File: src/rtl/wb_pkg.sv
// wb_pkg: shared encodings for the write-back / load stage.
//   - RESULTSRC encodings (ALU, load, PC+4; 2'b11 is reserved and writes nothing)
//   - load funct3 codes
//   - write-back FSM state encoding
//   - load_legal(): funct3 legality and natural-alignment check
package wb_pkg;

  localparam logic [1:0] RS_ALU  = 2'b00;
  localparam logic [1:0] RS_LOAD = 2'b01;
  localparam logic [1:0] RS_PC4  = 2'b10;

  localparam logic [2:0] F3_LB  = 3'b000;
  localparam logic [2:0] F3_LH  = 3'b001;
  localparam logic [2:0] F3_LW  = 3'b010;
  localparam logic [2:0] F3_LBU = 3'b100;
  localparam logic [2:0] F3_LHU = 3'b101;

  typedef enum logic [1:0] {
    ST_IDLE     = 2'd0,
    ST_WAIT_MEM = 2'd1,
    ST_WRITE    = 2'd2
  } wb_state_e;

  // A load is issued only when funct3 names a real load and the
  // byte address is naturally aligned for that access size.
  function automatic logic load_legal(input logic [2:0] f3, input logic [1:0] lo);
    case (f3)
      F3_LB, F3_LBU: load_legal = 1'b1;
      F3_LH, F3_LHU: load_legal = ~lo[0];
      F3_LW:         load_legal = (lo == 2'b00);
      default:       load_legal = 1'b0;
    endcase
  endfunction

endpackage

File: src/rtl/load_extend.sv
// load_extend: selects the byte/half lane from a 32-bit read word and
// sign- or zero-extends it according to the load funct3.
//   funct3  - load type
//   addr_lo - byte offset within the word (byte lane = addr_lo, half lane = addr_lo[1])
//   word    - raw word from memory
//   result  - extended value for write-back
module load_extend
  import wb_pkg::*;
(
  input  logic [2:0]  funct3,
  input  logic [1:0]  addr_lo,
  input  logic [31:0] word,
  output logic [31:0] result
);

  logic [7:0]  byte_sel;
  logic [15:0] half_sel;

  always_comb begin
    case (addr_lo)
      2'd0:    byte_sel = word[7:0];
      2'd1:    byte_sel = word[15:8];
      2'd2:    byte_sel = word[23:16];
      default: byte_sel = word[31:24];
    endcase
    half_sel = addr_lo[1] ? word[31:16] : word[15:0];

    case (funct3)
      F3_LB:   result = {{24{byte_sel[7]}}, byte_sel};
      F3_LH:   result = {{16{half_sel[15]}}, half_sel};
      F3_LBU:  result = {24'd0, byte_sel};
      F3_LHU:  result = {16'd0, half_sel};
      default: result = word;
    endcase
  end

endmodule

File: src/rtl/wb_load_unit.sv
// wb_load_unit: write-back stage and sole driver of the register-file
// write port. ALU / PC+4 results are registered for one cycle; loads are
// serialised through a req/ack data-memory port, then lane-selected and
// extended before write-back.
//   CLK, RST_N          - clock, async active-low reset
//   EX_*                - retiring instruction from execute (valid/ready)
//   MEM_REQ/ADDR/ACK/RDATA - word-aligned read port, multi-cycle
//   WE3, A3, WD3        - register-file write port
//   MISALIGN            - one-cycle pulse when a load is dropped
module wb_load_unit
  import wb_pkg::*;
#(
  parameter int XLEN      = 32,
  parameter int REGADDR_W = 5
) (
  input  logic                 CLK,
  input  logic                 RST_N,
  input  logic                 EX_VALID,
  output logic                 EX_READY,
  input  logic                 EX_REGWRITE,
  input  logic [REGADDR_W-1:0] EX_RD,
  input  logic [1:0]           EX_RESULTSRC,
  input  logic [2:0]           EX_FUNCT3,
  input  logic [XLEN-1:0]      EX_ALURESULT,
  input  logic [XLEN-1:0]      EX_PCPLUS4,
  output logic                 MEM_REQ,
  output logic [XLEN-1:0]      MEM_ADDR,
  input  logic                 MEM_ACK,
  input  logic [XLEN-1:0]      MEM_RDATA,
  output logic                 WE3,
  output logic [REGADDR_W-1:0] A3,
  output logic [XLEN-1:0]      WD3,
  output logic                 MISALIGN
);

  wb_state_e            state_q, state_d;
  logic                 req_q, req_d;
  logic [XLEN-1:0]      addr_q, addr_d;
  logic [REGADDR_W-1:0] rd_q, rd_d;
  logic [2:0]           f3_q, f3_d;
  logic [1:0]           lo_q, lo_d;
  logic                 rw_q, rw_d;
  logic                 we3_q, we3_d;
  logic [REGADDR_W-1:0] a3_q, a3_d;
  logic [XLEN-1:0]      wd3_q, wd3_d;
  logic                 mis_q, mis_d;
  logic [XLEN-1:0]      ext_data;
  logic                 accept;
  logic                 nl_we;

  load_extend u_ext (
    .funct3 (f3_q),
    .addr_lo(lo_q),
    .word   (MEM_RDATA),
    .result (ext_data)
  );

  assign EX_READY = (state_q != ST_WAIT_MEM);
  assign accept   = EX_VALID & EX_READY;
  assign nl_we    = EX_REGWRITE & (EX_RD != '0);

  always_comb begin
    state_d = state_q;
    req_d   = req_q;
    addr_d  = addr_q;
    rd_d    = rd_q;
    f3_d    = f3_q;
    lo_d    = lo_q;
    rw_d    = rw_q;
    we3_d   = 1'b0;
    a3_d    = a3_q;
    wd3_d   = wd3_q;
    mis_d   = 1'b0;

    if (state_q == ST_WAIT_MEM) begin
      // Request and address hold until the ack edge.
      if (MEM_ACK) begin
        req_d   = 1'b0;
        we3_d   = rw_q & (rd_q != '0);
        a3_d    = rd_q;
        wd3_d   = ext_data;
        state_d = ST_WRITE;
      end
    end else begin
      // IDLE and WRITE both accept; WRITE only lasts one cycle.
      state_d = ST_IDLE;
      if (accept) begin
        case (EX_RESULTSRC)
          RS_ALU, RS_PC4: begin
            we3_d   = nl_we;
            a3_d    = EX_RD;
            wd3_d   = (EX_RESULTSRC == RS_PC4) ? EX_PCPLUS4 : EX_ALURESULT;
            state_d = nl_we ? ST_WRITE : ST_IDLE;
          end
          RS_LOAD: begin
            if (load_legal(EX_FUNCT3, EX_ALURESULT[1:0])) begin
              req_d   = 1'b1;
              addr_d  = {EX_ALURESULT[XLEN-1:2], 2'b00};
              rd_d    = EX_RD;
              f3_d    = EX_FUNCT3;
              lo_d    = EX_ALURESULT[1:0];
              rw_d    = EX_REGWRITE;
              state_d = ST_WAIT_MEM;
            end else begin
              mis_d = 1'b1;
            end
          end
          default: ;  // reserved source: retire silently
        endcase
      end
    end
  end

  always_ff @(posedge CLK or negedge RST_N) begin
    if (!RST_N) begin
      state_q <= ST_IDLE;
      req_q   <= 1'b0;
      addr_q  <= '0;
      rd_q    <= '0;
      f3_q    <= '0;
      lo_q    <= '0;
      rw_q    <= 1'b0;
      we3_q   <= 1'b0;
      a3_q    <= '0;
      wd3_q   <= '0;
      mis_q   <= 1'b0;
    end else begin
      state_q <= state_d;
      req_q   <= req_d;
      addr_q  <= addr_d;
      rd_q    <= rd_d;
      f3_q    <= f3_d;
      lo_q    <= lo_d;
      rw_q    <= rw_d;
      we3_q   <= we3_d;
      a3_q    <= a3_d;
      wd3_q   <= wd3_d;
      mis_q   <= mis_d;
    end
  end

  assign MEM_REQ  = req_q;
  assign MEM_ADDR = addr_q;
  assign WE3      = we3_q;
  assign A3       = a3_q;
  assign WD3      = wd3_q;
  assign MISALIGN = mis_q;

endmodule

File: config.mk
export PLATFORM = ihp-sg13g2
export DESIGN_NAME = wb_load_unit
export DESIGN_NICKNAME = d
export VERILOG_FILES = /design/src/rtl/wb_pkg.sv /design/src/rtl/load_extend.sv /design/src/rtl/wb_load_unit.sv
export SDC_FILE = /design/constraint.sdc
export NUM_CORES = 1
export LEC_CHECK = 0
export ABC_AREA = 0
export BUFFER_PORTS_ARGS = -buffer_cell sg13g2_buf_2
export CAP_MARGIN = 10
export CORE_ASPECT_RATIO = 0.75
export CORE_MARGIN = 22
export CORE_UTILIZATION = 46
export DETAILED_ROUTE_END_ITERATION = 10
export PLACE_DENSITY = 0.78
export SLEW_MARGIN = 10
export SYNTH_ARGS = -nofsm -noshare
export SYNTH_HDL_FRONTEND = slang
export SYNTH_SLANG_ARGS = --single-unit
File: constraint.sdc
create_clock -name CLK -period 1.05 [get_ports CLK]
set_input_delay 0.1575 -clock CLK [delete_from_list [all_inputs] [get_ports CLK]]
set_output_delay 0.1575 -clock CLK [all_outputs]
set_load 0.05 [all_outputs]
=== Word-level counts from Yosys, hierarchy flattened ===
Cells that the tools add are included.

* Word-level logic and storage cells: 82
* Register bits: 83

* Reduce and logical (&&, ||, !) cells: 17
* Equal/unequal tests: 14
* Multiplexer cells: 35
* Bitwise logic cells: 5

{| class="wikitable"
|+ Operators with widths
! kind !! count
|-
| two-way mux 32 bit || 5
|-
| one-hot mux 32 bit (4 select lines) || 1
|-
| one-hot mux 8 bit (3 select lines) || 1
|-
| two-way mux 5 bit || 4
|-
| two-way mux 1 bit || 17
|-
| two-way mux 16 bit || 1
|-
| equality test 3 bit, second input constant || 4
|-
| nonzero test 5 bit || 2
|-
| two-way mux 2 bit || 4
|-
| AND reduction 4 bit || 2
|-
| nonzero test 2 bit || 4
|-
| equality test 2 x 1 -> 1 bit, second input constant || 3
|-
| equality test 3 x 1 -> 1 bit, second input constant || 2
|-
| zero test 2 bit || 3
|-
| zero test 3 bit || 2
|-
| OR reduction 2 bit || 3
|-
| equality test 2 bit, second input constant || 2
|-
| one-hot mux 2 bit (2 select lines) || 1
|-
| bitwise AND 1 bit || 3
|-
| equality test 3 x 2 -> 1 bit, second input constant || 1
|-
| one-hot mux 1 bit (3 select lines) || 1
|-
| AND reduction 3 bit || 1
|-
| inequality test 2 x 1 -> 1 bit, second input constant || 1
|-
| inequality test 2 bit, second input constant || 1
|-
| inverter 1 bit || 2
|}

=== Logic depth before layout (Yosys ltp) ===
Gate-level depths: netlist of the first run.

* Depth after elaboration: 10
* Gate-level depth with buffers: 8
* Mapped depth without buffers: 6

=== By module ===
From an unflattened synthesis of the first run, not the netlist that was laid out.

* Cells, all modules: 476
* Area, all modules: 8643.0 um2

{| class="wikitable"
|+ By module, submodules not included
! module !! instances !! cells each !! area each (um2) !! seq. area each (um2)
|-
| wb_load_unit || 1 || 348 || 7292.1 || 4066.1
|-
| load_extend || 1 || 128 || 1350.9 || 0.0
|}

=== Worst setup path before layout of the first run ===
Ideal clock, no wire load.

* Path type: reg-to-reg
* Start: reg state_q[0]
* End: reg addr_q[10] (netlist: MEM_ADDR[10])
* Arrival: 0.871 ns
* Path buffers: 2
* Period minus slack after synthesis: 0.995 ns
* Required time: 0.927 ns
* Stages on the path, launching flop included: 8
* Setup slack: 0.055 ns
* Library setup time: 0.123 ns
* Path through: dfrbpq_1 > nor2b_2 > inv_4 > nand4_1 > nor2_2 > buf_8 > buf_8 > mux2_1

* Word-level cells in the longest chain between the ends: 3
* Elaborated cells on any way between the ends: 5

{| class="wikitable"
|+ Ends and longest elaborated chain
! element !! line !! RTL
|-
| start: declaration || wb_load_unit.sv:36 || <nowiki>wb_state_e state_q, state_d;</nowiki>
|-
| start signal: assignment || wb_load_unit.sv:128 || <nowiki>state_q <= state_d;</nowiki>
|-
| inequality test 2 x 1 -> 1 bit or equality test 2 x 1 -> 1 bit (tied branches) || wb_load_unit.sv:58, wb_load_unit.sv:75 ||
|-
| bitwise AND 1 bit or inverter 1 bit (tied branches) || -- ||
|-
| AND reduction 4 bit (no line) (*) || -- ||
|-
| end signal: assignment || wb_load_unit.sv:130 || <nowiki>addr_q <= addr_d;</nowiki>
|-
| end: declaration || wb_load_unit.sv:38 || <nowiki>logic [XLEN-1:0] addr_q, addr_d;</nowiki>
|}

Mark *: on every way between the ends. The rest lies on a longest branch, timed or not.
A chain may end at the register's enable or synchronous reset.

=== Worst setup path in the final report of the first run ===
* Start: reg state_q[0]
* End: reg rw_q

* Word-level cells in the longest chain between the ends: 3
* Elaborated cells on any way between the ends: 5

{| class="wikitable"
|+ Ends and longest elaborated chain
! element !! line !! RTL
|-
| inequality test 2 x 1 -> 1 bit or equality test 2 x 1 -> 1 bit (tied branches) || wb_load_unit.sv:58, wb_load_unit.sv:75 ||
|-
| bitwise AND 1 bit or inverter 1 bit (tied branches) || -- ||
|-
| AND reduction 4 bit (no line) (*) || -- ||
|-
| end signal: assignment || wb_load_unit.sv:134 || <nowiki>rw_q <= rw_d;</nowiki>
|-
| end: declaration || wb_load_unit.sv:42 || <nowiki>logic rw_q, rw_d;</nowiki>
|}

Marks and branches as above.

==> results of run 1 <==
[synthesized netlist by cell type (2+ instances only)]
| master | n |
|---|---|
| sg13g2_nand2b_1 | 3 |
| sg13g2_a21oi_2 | 11 |
| sg13g2_mux2_2 | 5 |
| sg13g2_a21o_1 | 7 |
| sg13g2_dfrbpq_1 | 83 |
| sg13g2_a221oi_1 | 5 |
| sg13g2_mux2_1 | 49 |
| sg13g2_buf_8 | 13 |
| sg13g2_buf_1 | 16 |
| sg13g2_a21oi_1 | 28 |
| sg13g2_nor2b_2 | 2 |
| sg13g2_o21ai_1 | 47 |
| sg13g2_nor2b_1 | 13 |
| sg13g2_buf_2 | 6 |
| sg13g2_nand3_1 | 38 |
| sg13g2_a22oi_1 | 12 |
| sg13g2_nor2_2 | 3 |
| sg13g2_nand2_1 | 93 |
| sg13g2_nor2_1 | 3 |
| sg13g2_nor3_1 | 9 |
| sg13g2_inv_1 | 12 |
| sg13g2_nor4_1 | 3 |
| sg13g2_buf_4 | 2 |
[flip-flops by register name (all words and copies together) (netlist names)]
name and cells:
WD3 32, MEM_ADDR 30, A3 5, rd_q 5, f3_q 3, lo_q 2, state_q 2, MEM_REQ 1
MISALIGN 1, WE3 1, rw_q 1
[logic make-up after synthesis]
logic type | after synthesis | share of synthesized area
other | 1 | 0.000883
muxes | 54 | 0.120
buffers and inverters | 50 | 0.0709
and+or+nand+nor | 173 | 0.175
AOI/OAI and AO/OA | 110 | 0.138
DFF | 83 | 0.495
[repair_timing]
| item | CTS | global route |
|---|---|---|
| endpoints found under the hold margin | 0 | 0 |
| resized for setup | 45 | 24 |
| setup buffers | 17 | 13 |
| pin swaps | 17 | 12 |
| setup endpoints to repair | 80 | 81 |
[layer usage]
layer	GRT usage	routed length, um	up-vias
Metal5	0	0	-
Metal4	0.00363	816	0
Metal3	0.175	11800	119
Metal2	0.220	11300	2073
Metal1	-	-	2282
[stage by stage]
| step | cell area, sq um | setup slack, ns |
|---|---|---|
| 2_1_floorplan | 8220 | 0.0554 |
| 5_1_grt | 11900 | -0.183 |
| 6_report | 11900 | -0.136 |
| 3_3_place_gp | 10400 | -0.118 |
| 3_5_place_dp | 10400 | -0.140 |
| 4_1_cts | 11600 | -0.117 |
[worst max-delay path by stage]
| stage | endpoint | from | slack (ns) |
|---|---|---|---|
| 5_1_grt | MEM_ADDR[17]$_DFFE_PN0P_ | state_q[0]$_DFFE_PN0P_ | -0.18 |
| 3_3_place_gp | MEM_ADDR[17]$_DFFE_PN0P_ | state_q[0]$_DFFE_PN0P_ | -0.12 |
| 2_1_floorplan | MEM_ADDR[10]$_DFFE_PN0P_ | state_q[0]$_DFFE_PN0P_ | 0.06 |
| 6_report | rw_q$_DFFE_PN0P_ | state_q[0]$_DFFE_PN0P_ | -0.14 |
| 4_1_cts | MEM_ADDR[19]$_DFFE_PN0P_ | state_q[0]$_DFFE_PN0P_ | -0.12 |
| 3_5_place_dp | MEM_ADDR[19]$_DFFE_PN0P_ | state_q[0]$_DFFE_PN0P_ | -0.14 |
[cells in the final DEF (no fill, tap or decap), types with 2 or more instances in the layout]
cell / count
sg13g2_mux2_2: 5
sg13g2_a21o_1: 7
sg13g2_a21oi_1: 20
sg13g2_buf_1: 53
sg13g2_nand2_1: 86
sg13g2_nor2_2: 4
sg13g2_o21ai_1: 47
sg13g2_dfrbpq_1: 80
sg13g2_nor4_1: 3
sg13g2_nor2b_1: 12
sg13g2_a221oi_1: 5
sg13g2_inv_1: 24
sg13g2_dfrbpq_2: 3
sg13g2_tielo: 2
sg13g2_nor2b_2: 3
sg13g2_nor2_1: 2
sg13g2_buf_8: 25
sg13g2_a22oi_1: 12
sg13g2_nand2_2: 8
sg13g2_nor3_1: 6
sg13g2_nand3_1: 38
sg13g2_nor3_2: 3
sg13g2_buf_16: 24
sg13g2_nand2b_1: 3
sg13g2_buf_2: 207
sg13g2_buf_4: 6
sg13g2_mux2_1: 49
sg13g2_a21oi_2: 19
[final cells by class]
type                       instances  area (sq um)
clock buffer                      17           749
clock inverter                    13          70.8
fill                             798          5550
inverter                          13          78.0
multi-input combinational        337          3660
sequential                        83          4070
tie                                2          14.5
timing repair buffer             298          3280
[worst max-delay path, cell delays in order, from the launching register on]
cell             delay, ns
sg13g2_dfrbpq_1       0.17
sg13g2_nor2b_2        0.09
sg13g2_buf_2          0.08
sg13g2_inv_4          0.03
sg13g2_nand4_1        0.14
sg13g2_nor2_2         0.11
sg13g2_buf_8          0.11
sg13g2_buf_8          0.09
sg13g2_buf_8          0.08
sg13g2_mux2_1         0.16
[report_power, final]
part / internal, mW / switching (mW)
sequential: 5.19 / 0.311
clock: 2.32 / 1.05
combinational: 1.24 / 2.07
total: 8.75 / 3.44
==> flow_results.xml, run 1 <==
<?xml version="1.0" encoding="UTF-8"?>
<metrics>
  <group name="outcome">
    <metric name="run_status" unit="">finished, violations left</metric>
    <metric name="violations_in_the_final_reports" unit="">max-fanout violations, negative setup slack</metric>
  </group>
  <group name="sta">
    <metric name="max_slew_margin" unit="">0.902</metric>
    <metric name="final.setup_skew" unit="ns">0.00468</metric>
    <metric name="final.setup.worst_slack" unit="ns">-0.136</metric>
    <metric name="final_hold_viol_count" unit="">0</metric>
    <metric name="setup_viol" unit="">81</metric>
    <metric name="maxSlewViolCount" unit="">0</metric>
    <metric name="post-route-min-period" unit="ns">1.19</metric>
    <metric name="layout_worst_path_cycle_share" unit="">1.13</metric>
    <metric name="worst_hold_slack" unit="ns">0.0338</metric>
    <metric name="finalSetupTns" unit="ns">-6.02</metric>
    <metric name="fanout_violations" unit="">1</metric>
    <metric name="unrepaired_setup_endpoints_after_global_routing" unit="">true</metric>
    <metric name="fmax" unit="MHz">843</metric>
    <metric name="max_slew.worst_pin.slew" unit="ns">0.245</metric>
  </group>
  <group name="layout">
    <metric name="antenna_cells_inserted" unit="">0</metric>
    <metric name="proportion_of_layout_cells_with_a_drive_suffix_above_1" unit="">0.408</metric>
    <metric name="syn_to_final_growth" unit="%">45.1</metric>
    <metric name="final_util" unit="">0.682</metric>
    <metric name="fin_nets" unit="">863</metric>
    <metric name="layout.cells.non_filler" unit="">763</metric>
  </group>
  <group name="place">
    <metric name="globalplace.congestion" unit="">0.585</metric>
    <metric name="port_buffers" unit="">181</metric>
    <metric name="post-dp-hpwl" unit="um">19400</metric>
    <metric name="placed_cells_incl_taps" unit="">710</metric>
  </group>
  <group name="yosys">
    <metric name="synth_cell_type_count" unit="">31</metric>
    <metric name="synth-warning-count" unit="">1</metric>
    <metric name="synth_area_leader_cell" unit="">sg13g2_dfrbpq_1</metric>
    <metric name="number_of_storage_elements_in_the_synthesis_netlist" unit="">83</metric>
    <metric name="mean_instance_size_in_the_synthesized_netlist" unit="sq um">17.4</metric>
    <metric name="synth_cells" unit="">471</metric>
    <metric name="netlist_top_cells_area" unit="">sg13g2_dfrbpq_1 (49%), sg13g2_mux2_1 (11%), sg13g2_nand2_1 (8.2%)</metric>
    <metric name="ys.flop_type" unit="">sg13g2_dfrbpq_1</metric>
    <metric name="seq_area_frac_synth" unit="">0.495</metric>
    <metric name="synth_top_cell_area_share" unit="">0.495</metric>
    <metric name="synth.cell_area" unit="sq um">8220</metric>
  </group>
  <group name="die">
    <metric name="die_area" unit="sq um">31700</metric>
    <metric name="num_rows" unit="">30</metric>
    <metric name="num_tap_cells" unit="">0</metric>
    <metric name="core" unit="sq um">17500</metric>
    <metric name="dieWidth" unit="um">198</metric>
    <metric name="die-height" unit="um">160</metric>
    <metric name="ios" unit="">184</metric>
    <metric name="initial_utilization" unit="">0.470</metric>
  </group>
  <group name="global_routing">
    <metric name="overflow_after_grt" unit="">0</metric>
    <metric name="global_route.usage.total" unit="">0.0986</metric>
    <metric name="grt_pass1_wl" unit="um">34500</metric>
    <metric name="antenna_violations_before_repair" unit="">0</metric>
    <metric name="maximum_number_of_pins_on_one_net_before_global_route_repair" unit="">17</metric>
    <metric name="grt_pass1_vias" unit="">4722</metric>
  </group>
  <group name="clocking">
    <metric name="clock_sinks" unit="">83</metric>
    <metric name="tritoncts" unit="">built</metric>
    <metric name="ctsHoldBuffers" unit="">0</metric>
    <metric name="cts-htree-levels" unit="">4</metric>
    <metric name="clk-insertion-delay-late" unit="ns">0.30</metric>
    <metric name="tritoncts.num_buffers" unit="">17</metric>
    <metric name="cts_buffer_depth" unit="">2</metric>
    <metric name="ctsRootBufferMaster" unit="">sg13g2_buf_8</metric>
    <metric name="path_clk_slew" unit="ns">0.03</metric>
  </group>
  <group name="worst_setup_path">
    <metric name="worstReg2RegStart" unit="">state_q[0]$_DFFE_PN0P_</metric>
    <metric name="worst_r2r_endpoint" unit="">rw_q$_DFFE_PN0P_</metric>
    <metric name="path_class" unit="">register to register</metric>
    <metric name="path_max_fanout" unit="">5</metric>
    <metric name="critical_path_required" unit="ns">1.23</metric>
    <metric name="crit_path_end_kind" unit="">register</metric>
    <metric name="worst_ep_arrival_time" unit="ns">1.36</metric>
    <metric name="setup.reg_to_reg.worst_slack" unit="ns">-0.14</metric>
    <metric name="r2r.worst_path.cells" unit="">9</metric>
    <metric name="cp-start-kind" unit="">register</metric>
  </group>
  <group name="power">
    <metric name="leakage_power" unit="nW">463</metric>
    <metric name="power" unit="mW">12.2</metric>
    <metric name="power_density" unit="nW/um^2">1020</metric>
    <metric name="ir_drop" unit="mV">26.5</metric>
  </group>
  <group name="min_path">
    <metric name="holdPathEnd" unit="">state_q[0]$_DFFE_PN0P_</metric>
    <metric name="holdCritPathClass" unit="">input pin to register</metric>
    <metric name="hold_path_startpoint" unit="">MEM_ACK</metric>
    <metric name="whs_path_depth" unit="">2</metric>
  </group>
  <group name="detailed_routing">
    <metric name="detail_route.wl_per_cell" unit="um">31.4</metric>
    <metric name="routed_via_density" unit="">5.86</metric>
    <metric name="detail_route.iter0.violations" unit="">266</metric>
    <metric name="antenna_left" unit="">0</metric>
    <metric name="dr_total_vias" unit="">4474</metric>
    <metric name="remaining_drc_errors" unit="">0</metric>
    <metric name="drt_first_pass_iters" unit="">4</metric>
    <metric name="postRouteWirelength" unit="um">24000</metric>
  </group>
  <group name="run">
    <metric name="cap_viol_max_count" unit="">0</metric>
  </group>
</metrics>
Power figures use the tool's default switching activity.
==> run 2, diff against run 1 <==
--- a/config.mk
+++ b/config.mk
@@ -6,7 +6,7 @@
 export NUM_CORES = 1
 export LEC_CHECK = 0
 export ABC_AREA = 0
-export BUFFER_PORTS_ARGS = -buffer_cell sg13g2_buf_2
+export BUFFER_PORTS_ARGS = -buffer_cell sg13g2_buf_1
 export CAP_MARGIN = 10
 export CORE_ASPECT_RATIO = 0.75
 export CORE_MARGIN = 22
==> run 2 against run 1 <==
The run still ends with max-fanout violations, negative setup slack unresolved. Critical endpoint is now MEM_ADDR[19]$_DFFE_PN0P_. Final cell count down 0.26%. Clock power about the same. Highest routed layer unchanged. Sequential share of layout area up 0.31 points. Setup slack better by 0.063 ns. Sequential power about the same. Via count up 0.63%. Utilization down 0.61 points. Critical path depth down 2.
==> flow_results.xml, run 2 (synthesis results as in run 1) <==
<?xml version="1.0" encoding="UTF-8"?>
<metrics>
  <group name="sta">
    <metric name="setup_viol" unit="">69</metric>
    <metric name="post-route-min-period" unit="ns">1.12</metric>
    <metric name="max_slew.worst_pin.slew" unit="ns">0.336</metric>
    <metric name="final.setup.worst_slack" unit="ns">-0.0732</metric>
    <metric name="maxSlewViolCount" unit="">0</metric>
    <metric name="fanout_violations" unit="">1</metric>
    <metric name="final_hold_viol_count" unit="">0</metric>
    <metric name="layout_worst_path_cycle_share" unit="">1.07</metric>
    <metric name="fmax" unit="MHz">890</metric>
    <metric name="max_slew_margin" unit="">0.866</metric>
    <metric name="unrepaired_setup_endpoints_after_global_routing" unit="">true</metric>
    <metric name="final.setup_skew" unit="ns">0.00905</metric>
  </group>
  <group name="detailed_routing">
    <metric name="dr_total_vias" unit="">4502</metric>
    <metric name="metal3WireLength" unit="um">11600</metric>
    <metric name="postRouteWirelength" unit="um">23900</metric>
    <metric name="routed_via_density" unit="">5.92</metric>
    <metric name="detail_route.wl_per_cell" unit="um">31.4</metric>
    <metric name="antenna_left" unit="">0</metric>
    <metric name="detail_route.wirelength.metal2" unit="um">11400</metric>
    <metric name="drt_first_pass_iters" unit="">4</metric>
    <metric name="detail_route.iter0.violations" unit="">269</metric>
    <metric name="wl_metal4" unit="um">895</metric>
    <metric name="remaining_drc_errors" unit="">0</metric>
  </group>
  <group name="die">
    <metric name="die_area" unit="sq um">31700</metric>
    <metric name="ios" unit="">184</metric>
    <metric name="num_tap_cells" unit="">0</metric>
    <metric name="core" unit="sq um">17500</metric>
    <metric name="die-height" unit="um">160</metric>
    <metric name="initial_utilization" unit="">0.470</metric>
    <metric name="num_rows" unit="">30</metric>
    <metric name="dieWidth" unit="um">198</metric>
  </group>
  <group name="place">
    <metric name="port_buffers" unit="">181</metric>
    <metric name="pre_cts_slack" unit="ns">-0.0819</metric>
    <metric name="placed_cells_incl_taps" unit="">708</metric>
    <metric name="post-dp-hpwl" unit="um">19100</metric>
    <metric name="globalplace.congestion" unit="">0.586</metric>
    <metric name="post_dp_cell_area" unit="sq um">10200</metric>
  </group>
  <group name="worst_setup_path">
    <metric name="worst_ep_arrival_time" unit="ns">1.30</metric>
    <metric name="path_max_fanout" unit="">8</metric>
    <metric name="setup.worst_path.start" unit="">state_q[0]$_DFFE_PN0P_</metric>
    <metric name="cp-start-kind" unit="">register</metric>
    <metric name="crit_path_end_kind" unit="">register</metric>
    <metric name="critical_path.slowest_cell" unit="">sg13g2_dfrbpq_1</metric>
    <metric name="setup.reg_to_reg.worst_slack" unit="ns">-0.07</metric>
    <metric name="timing.critical_path.buf_inv" unit="">3</metric>
    <metric name="path_class" unit="">register to register</metric>
    <metric name="crit_path_cell_trace" unit="">nor2b_2 &gt; inv_4 &gt; nand4_1 &gt; nor2_2 &gt; buf_8 &gt; buf_16 &gt; mux2_1</metric>
    <metric name="r2r.worst_path.cells" unit="">7</metric>
    <metric name="worst_r2r_endpoint" unit="">MEM_ADDR[19]$_DFFE_PN0P_</metric>
    <metric name="critical_path_required" unit="ns">1.23</metric>
    <metric name="worstReg2RegStart" unit="">state_q[0]$_DFFE_PN0P_</metric>
    <metric name="cp_num_cells" unit="">7</metric>
    <metric name="crit_path_max_incr_delay" unit="ns">0.17</metric>
    <metric name="timing.critical_path.max_delay_family" unit="">simple AND/OR/NAND/NOR gates</metric>
  </group>
  <group name="power">
    <metric name="power.share.combinational" unit="">0.265</metric>
    <metric name="sequentialPowerShare" unit="">0.455</metric>
    <metric name="power.share.switching" unit="">0.285</metric>
    <metric name="net-switching-power" unit="mW">3.44</metric>
    <metric name="power.internal" unit="mW">8.63</metric>
    <metric name="clock_power_share" unit="">0.281</metric>
    <metric name="power_density" unit="nW/um^2">1020</metric>
    <metric name="ir_drop" unit="mV">21.4</metric>
    <metric name="leakage_power" unit="nW">465</metric>
  </group>
  <group name="min_path">
    <metric name="whs_path_depth" unit="">2</metric>
    <metric name="holdPathEnd" unit="">MEM_ADDR[15]$_DFFE_PN0P_</metric>
    <metric name="hold_path_startpoint" unit="">EX_ALURESULT[15]</metric>
    <metric name="holdCritPathClass" unit="">input pin to register</metric>
  </group>
  <group name="clocking">
    <metric name="tritoncts.num_buffers" unit="">17</metric>
    <metric name="cts_buffer_depth" unit="">2</metric>
    <metric name="path_clk_slew" unit="ns">0.03</metric>
    <metric name="ctsRootBufferMaster" unit="">sg13g2_buf_8</metric>
    <metric name="clk-insertion-delay-late" unit="ns">0.30</metric>
    <metric name="tritoncts" unit="">built</metric>
    <metric name="cts-htree-levels" unit="">4</metric>
    <metric name="clock_sinks" unit="">83</metric>
  </group>
  <group name="global_routing">
    <metric name="antenna_violations_before_repair" unit="">0</metric>
    <metric name="maximum_number_of_pins_on_one_net_before_global_route_repair" unit="">17</metric>
    <metric name="grt_pass1_wl" unit="um">34400</metric>
    <metric name="grt_pass1_vias" unit="">4748</metric>
    <metric name="overflow_after_grt" unit="">0</metric>
    <metric name="global_route.usage.total" unit="">0.0983</metric>
  </group>
  <group name="layout">
    <metric name="largest_reg_flops" unit="">32</metric>
    <metric name="layout.cells.non_filler" unit="">761</metric>
    <metric name="layout_common_cells" unit="">sg13g2_buf_1 (229), sg13g2_nand2_1 (86), sg13g2_dfrbpq_1 (80), sg13g2_mux2_1 (49), sg13g2_o21ai_1 (47)</metric>
    <metric name="layout.cells.most_common" unit="">sg13g2_buf_1</metric>
    <metric name="proportion_of_layout_cells_with_a_drive_suffix_above_1" unit="">0.172</metric>
    <metric name="antenna_cells_inserted" unit="">0</metric>
    <metric name="fin_nets" unit="">861</metric>
    <metric name="layout.filler_cells" unit="">806</metric>
    <metric name="finalInstanceArea" unit="sq um">11800</metric>
    <metric name="ff_latch_area" unit="sq um">4070</metric>
    <metric name="syn_to_final_growth" unit="%">43.8</metric>
    <metric name="footprint_of_the_multi_input_gates" unit="sq um">3660</metric>
  </group>
  <group name="outcome">
    <metric name="violations_in_the_final_reports" unit="">max-fanout violations, negative setup slack</metric>
    <metric name="run_status" unit="">finished, violations left</metric>
  </group>
  <group name="run">
    <metric name="cap_viol_max_count" unit="">0</metric>
  </group>
</metrics>
[run 2: changes by cell type in the layout (fill, tap and decap cells not counted), sizes merged]
cell and change:
buf -3, dlygate4sd3 +1
[run 2: power by group through the flow]
stage / sequential, mW / clock, mW / combinational, mW
6_report: 5.49 / 3.39 / 3.19
3_5_place_dp: 5.49 / 0 / 3.00
2_1_floorplan: 6.43 / 0 / 1.07
3_3_place_gp: 5.47 / 0 / 2.95
5_1_grt: 5.54 / 3.55 / 3.38
4_1_cts: 5.48 / 3.42 / 3.15
[run 2: area by class of cell]
class,count,share of cell area
clock buffers,17,0.0634
clock inverters,13,0.00599
inverters,13,0.00645
multi-input cells,337,0.310
flip-flops and latches,83,0.345
tie cells,2,0.00123
repair buffers,296,0.269
[run 2: repair_timing]
item,in CTS,in global routing
endpoints found under the hold margin,0,1
setup buffers,22,2
resized for setup,44,20
setup endpoints to repair,68,82
hold buffers,0,1
pin swaps,7,7
[run 2: through the flow]
step	TNS [ns]	power (mW)	hold slack [ns]	utilization
after CTS	-2.08	12.0	0.0353	0.669
after detailed placement	-3.02	8.50	0.280	0.587
after global placement	-2.74	8.42	0.273	0.587
after global routing	-6.08	12.5	0.0135	0.676
final	-2.66	12.1	0.0609	0.676
after floorplan	0	7.50	0.239	-
[run 2: worst reg2reg max path: stages (launching register included)]
cell	delay, ns
sg13g2_dfrbpq_1	0.17
sg13g2_nor2b_2	0.10
sg13g2_inv_4	0.04
sg13g2_nand4_1	0.17
sg13g2_nor2_2	0.14
sg13g2_buf_8	0.14
sg13g2_buf_16	0.09
sg13g2_mux2_1	0.16
[run 2: metal layers]
metal | part of all wire | global-route usage | up-vias
Metal5 | 0 | 0 | -
Metal4 | 0.038 | 0.00419 | 0
Metal3 | 0.49 | 0.172 | 146
Metal2 | 0.48 | 0.223 | 2077
Metal1 | - | - | 2279
[run 2: worst max-delay path by stage]
stage	end	slack, ns
after floorplan	MEM_ADDR[10]$_DFFE_PN0P_	0.06
after global placement	MEM_ADDR[15]$_DFFE_PN0P_	-0.09
after detailed placement	WD3[14]$_DFFE_PN0P_	-0.08
after CTS	EX_READY	-0.08
after global routing	WD3[0]$_DFFE_PN0P_	-0.12
final	MEM_ADDR[19]$_DFFE_PN0P_	-0.07
==> run 3, diff against run 2 <==
--- a/config.mk
+++ b/config.mk
@@ -6,7 +6,7 @@
 export NUM_CORES = 1
 export LEC_CHECK = 0
 export ABC_AREA = 0
-export BUFFER_PORTS_ARGS = -buffer_cell sg13g2_buf_1
+export BUFFER_PORTS_ARGS = -buffer_cell sg13g2_buf_4
 export CAP_MARGIN = 10
 export CORE_ASPECT_RATIO = 0.75
 export CORE_MARGIN = 22
==> run 3 against run 2 <==
The flow still finishes with violations (max-fanout violations, negative setup slack). First-iteration DRC count down 10%. Sequential power up 0.7%. Count of clock-buffer cells in the layout is the same. Cell area up 7.5%. Via count up 0.62%. Clock power is essentially flat. Sequential share of layout area down 2.4 points. Combinational power is 15% higher. Utilization rose by 5.1 points. Maximum frequency decreased by 2.0%. Register-to-register slack lost 0.02 ns. Highest routed layer is now Metal5.
==> flow_results.xml, run 3 (synthesis results as in run 1) <==
<?xml version="1.0" encoding="UTF-8"?>
<metrics>
  <group name="outcome">
    <metric name="run_status" unit="">finished, violations left</metric>
    <metric name="violations_in_the_final_reports" unit="">max-fanout violations, negative setup slack</metric>
  </group>
  <group name="worst_setup_path">
    <metric name="timing.critical_path.buf_inv" unit="">2</metric>
    <metric name="critical_path.slowest_cell" unit="">sg13g2_nand2b_2</metric>
    <metric name="worstReg2RegStart" unit="">state_q[0]$_DFFE_PN0P_</metric>
    <metric name="crit_path_end_kind" unit="">register</metric>
    <metric name="r2r.worst_path.cells" unit="">7</metric>
    <metric name="worst_r2r_endpoint" unit="">WD3[30]$_DFFE_PN0P_</metric>
    <metric name="path_class" unit="">register to register</metric>
    <metric name="crit_path_cell_trace" unit="">nor2b_2 &gt; buf_2 &gt; nor3_2 &gt; nand2b_2 &gt; buf_8 &gt; o21ai_1 &gt; a21oi_2</metric>
    <metric name="setup.reg_to_reg.worst_slack" unit="ns">-0.1</metric>
    <metric name="cp-start-kind" unit="">register</metric>
    <metric name="crit_path_max_incr_delay" unit="ns">0.20</metric>
    <metric name="critical_path_required" unit="ns">1.22</metric>
    <metric name="path_max_fanout" unit="">8</metric>
    <metric name="timing.critical_path.max_delay_family" unit="">simple AND/OR/NAND/NOR gates</metric>
    <metric name="worst_ep_arrival_time" unit="ns">1.32</metric>
  </group>
  <group name="layout">
    <metric name="syn_to_final_growth" unit="%">54.6</metric>
    <metric name="final_util" unit="">0.727</metric>
    <metric name="largest_reg_flops" unit="">32</metric>
    <metric name="antenna_cells_inserted" unit="">0</metric>
    <metric name="layout_common_cells" unit="">sg13g2_buf_4 (186), sg13g2_nand2_1 (91), sg13g2_dfrbpq_1 (79), sg13g2_buf_1 (67), sg13g2_mux2_1 (49)</metric>
    <metric name="fin_nets" unit="">859</metric>
    <metric name="proportion_of_layout_cells_with_a_drive_suffix_above_1" unit="">0.377</metric>
    <metric name="layout.cells.most_common" unit="">sg13g2_buf_4</metric>
  </group>
  <group name="sta">
    <metric name="final_hold_viol_count" unit="">0</metric>
    <metric name="final.setup_skew" unit="ns">0.00680</metric>
    <metric name="maxSlewViolCount" unit="">0</metric>
    <metric name="finalSetupTns" unit="ns">-2.11</metric>
    <metric name="max_slew.worst_pin.slew" unit="ns">0.245</metric>
    <metric name="final.setup.worst_slack" unit="ns">-0.0960</metric>
    <metric name="fmax" unit="MHz">873</metric>
    <metric name="layout_worst_path_cycle_share" unit="">1.09</metric>
    <metric name="unrepaired_setup_endpoints_after_global_routing" unit="">true</metric>
    <metric name="fanout_violations" unit="">1</metric>
    <metric name="post-route-min-period" unit="ns">1.15</metric>
    <metric name="setup_viol" unit="">72</metric>
    <metric name="max_slew_margin" unit="">0.902</metric>
  </group>
  <group name="power">
    <metric name="leakage_power" unit="nW">438</metric>
    <metric name="ir_drop" unit="mV">18.8</metric>
    <metric name="power_density" unit="nW/um^2">990</metric>
    <metric name="power" unit="mW">12.6</metric>
  </group>
  <group name="place">
    <metric name="post-dp-hpwl" unit="um">19600</metric>
    <metric name="pre_cts_slack" unit="ns">-0.135</metric>
    <metric name="globalplace.congestion" unit="">0.578</metric>
    <metric name="port_buffers" unit="">181</metric>
  </group>
  <group name="die">
    <metric name="core" unit="sq um">17500</metric>
    <metric name="num_rows" unit="">30</metric>
    <metric name="die_area" unit="sq um">31700</metric>
    <metric name="initial_utilization" unit="">0.470</metric>
    <metric name="ios" unit="">184</metric>
    <metric name="dieWidth" unit="um">198</metric>
    <metric name="die-height" unit="um">160</metric>
    <metric name="num_tap_cells" unit="">0</metric>
  </group>
  <group name="global_routing">
    <metric name="grt_pass1_wl" unit="um">36000</metric>
    <metric name="maximum_number_of_pins_on_one_net_before_global_route_repair" unit="">17</metric>
    <metric name="overflow_after_grt" unit="">0</metric>
    <metric name="grt_pass1_vias" unit="">4760</metric>
    <metric name="global_route.usage.total" unit="">0.102</metric>
    <metric name="antenna_violations_before_repair" unit="">0</metric>
  </group>
  <group name="clocking">
    <metric name="cts_buffer_depth" unit="">2</metric>
    <metric name="clock_sinks" unit="">83</metric>
    <metric name="ctsRootBufferMaster" unit="">sg13g2_buf_8</metric>
    <metric name="tritoncts" unit="">built</metric>
    <metric name="tritoncts.num_buffers" unit="">17</metric>
    <metric name="cts-htree-levels" unit="">4</metric>
    <metric name="ctsHoldBuffers" unit="">0</metric>
    <metric name="path_clk_slew" unit="ns">0.03</metric>
    <metric name="clk-insertion-delay-late" unit="ns">0.30</metric>
  </group>
  <group name="detailed_routing">
    <metric name="drt_first_pass_iters" unit="">5</metric>
    <metric name="detail_route.wl_per_cell" unit="um">32.3</metric>
    <metric name="detail_route.iter0.violations" unit="">241</metric>
    <metric name="routed_via_density" unit="">5.97</metric>
    <metric name="remaining_drc_errors" unit="">0</metric>
    <metric name="dr_total_vias" unit="">4530</metric>
    <metric name="postRouteWirelength" unit="um">24500</metric>
    <metric name="antenna_left" unit="">0</metric>
  </group>
  <group name="min_path">
    <metric name="holdPathEnd" unit="">f3_q[1]$_DFFE_PN0P_</metric>
    <metric name="whs_path_depth" unit="">3</metric>
    <metric name="hold_path_startpoint" unit="">EX_FUNCT3[1]</metric>
    <metric name="holdCritPathClass" unit="">input pin to register</metric>
  </group>
  <group name="run">
    <metric name="cap_viol_max_count" unit="">0</metric>
  </group>
</metrics>
[run 3: cell types whose count changed in the layout (fill, tap and decap cells not counted), sizes merged]
cell         delta
buf             -1
dlygate4sd3     -1
[run 3: final cells by class]
class,instances,area [sq um]
clock buffer,17,749
clock inverter,13,70.8
fill,735,4770
inverter,13,76.2
multi-input combinational,337,3630
sequential,83,4070
tie,2,14.5
timing repair buffer,294,4090
[run 3: worst max-delay path by stage]
stage | end | startpoint | slack, ns | depth (start not counted)
final | WD3[30]$_DFFE_PN0P_ | state_q[0]$_DFFE_PN0P_ | -0.1 | 7
after floorplan | MEM_ADDR[10]$_DFFE_PN0P_ | state_q[0]$_DFFE_PN0P_ | 0.06 | 7
after detailed placement | MEM_ADDR[19]$_DFFE_PN0P_ | state_q[0]$_DFFE_PN0P_ | -0.14 | 7
after CTS | MEM_ADDR[3]$_DFFE_PN0P_ | state_q[0]$_DFFE_PN0P_ | -0.04 | 8
after global placement | MEM_ADDR[13]$_DFFE_PN0P_ | EX_ALURESULT[0] | -0.07 | 7
after global routing | WD3[30]$_DFFE_PN0P_ | state_q[0]$_DFFE_PN0P_ | -0.14 | 7
[run 3: per-layer routing]
metal | wire, um | vias up | track usage
Metal3 | 11800 | 182 | 0.175
Metal1 | - | 2274 | -
Metal5 | 31 | - | 0
Metal2 | 11500 | 2070 | 0.236
Metal4 | 1190 | 4 | 0.00349
[run 3: worst min-delay path, stage by stage]
cell and delay (ns):
sg13g2_buf_4 0.06, sg13g2_nand2_2 0.03, sg13g2_o21ai_1 0.03
[run 3: through the flow]
step / cell area (sq um) / std cells / hold slack, ns
6_report: 12700 / 759 / 0.0276
5_1_grt: 12700 / 759 / 0.0192
4_1_cts: 12400 / 747 / 0.0226
3_5_place_dp: 11200 / 702 / 0.285
3_3_place_gp: 11200 / 702 / 0.276
2_1_floorplan: 8220 / 472 / 0.239
[run 3: where the power goes]
| part | internal, mW | switching [mW] |
|---|---|---|
| Combinational | 1.57 | 2.09 |
| Sequential | 5.19 | 0.335 |
| Clock | 2.32 | 1.07 |
[run 3: what timing repair did]
action / CTS / global route
endpoints found under the setup margin: 71 / 77
resized for setup: 37 / 20
setup buffers: 16 / 13
pin swaps: 10 / 18
cloned: 0 / 0
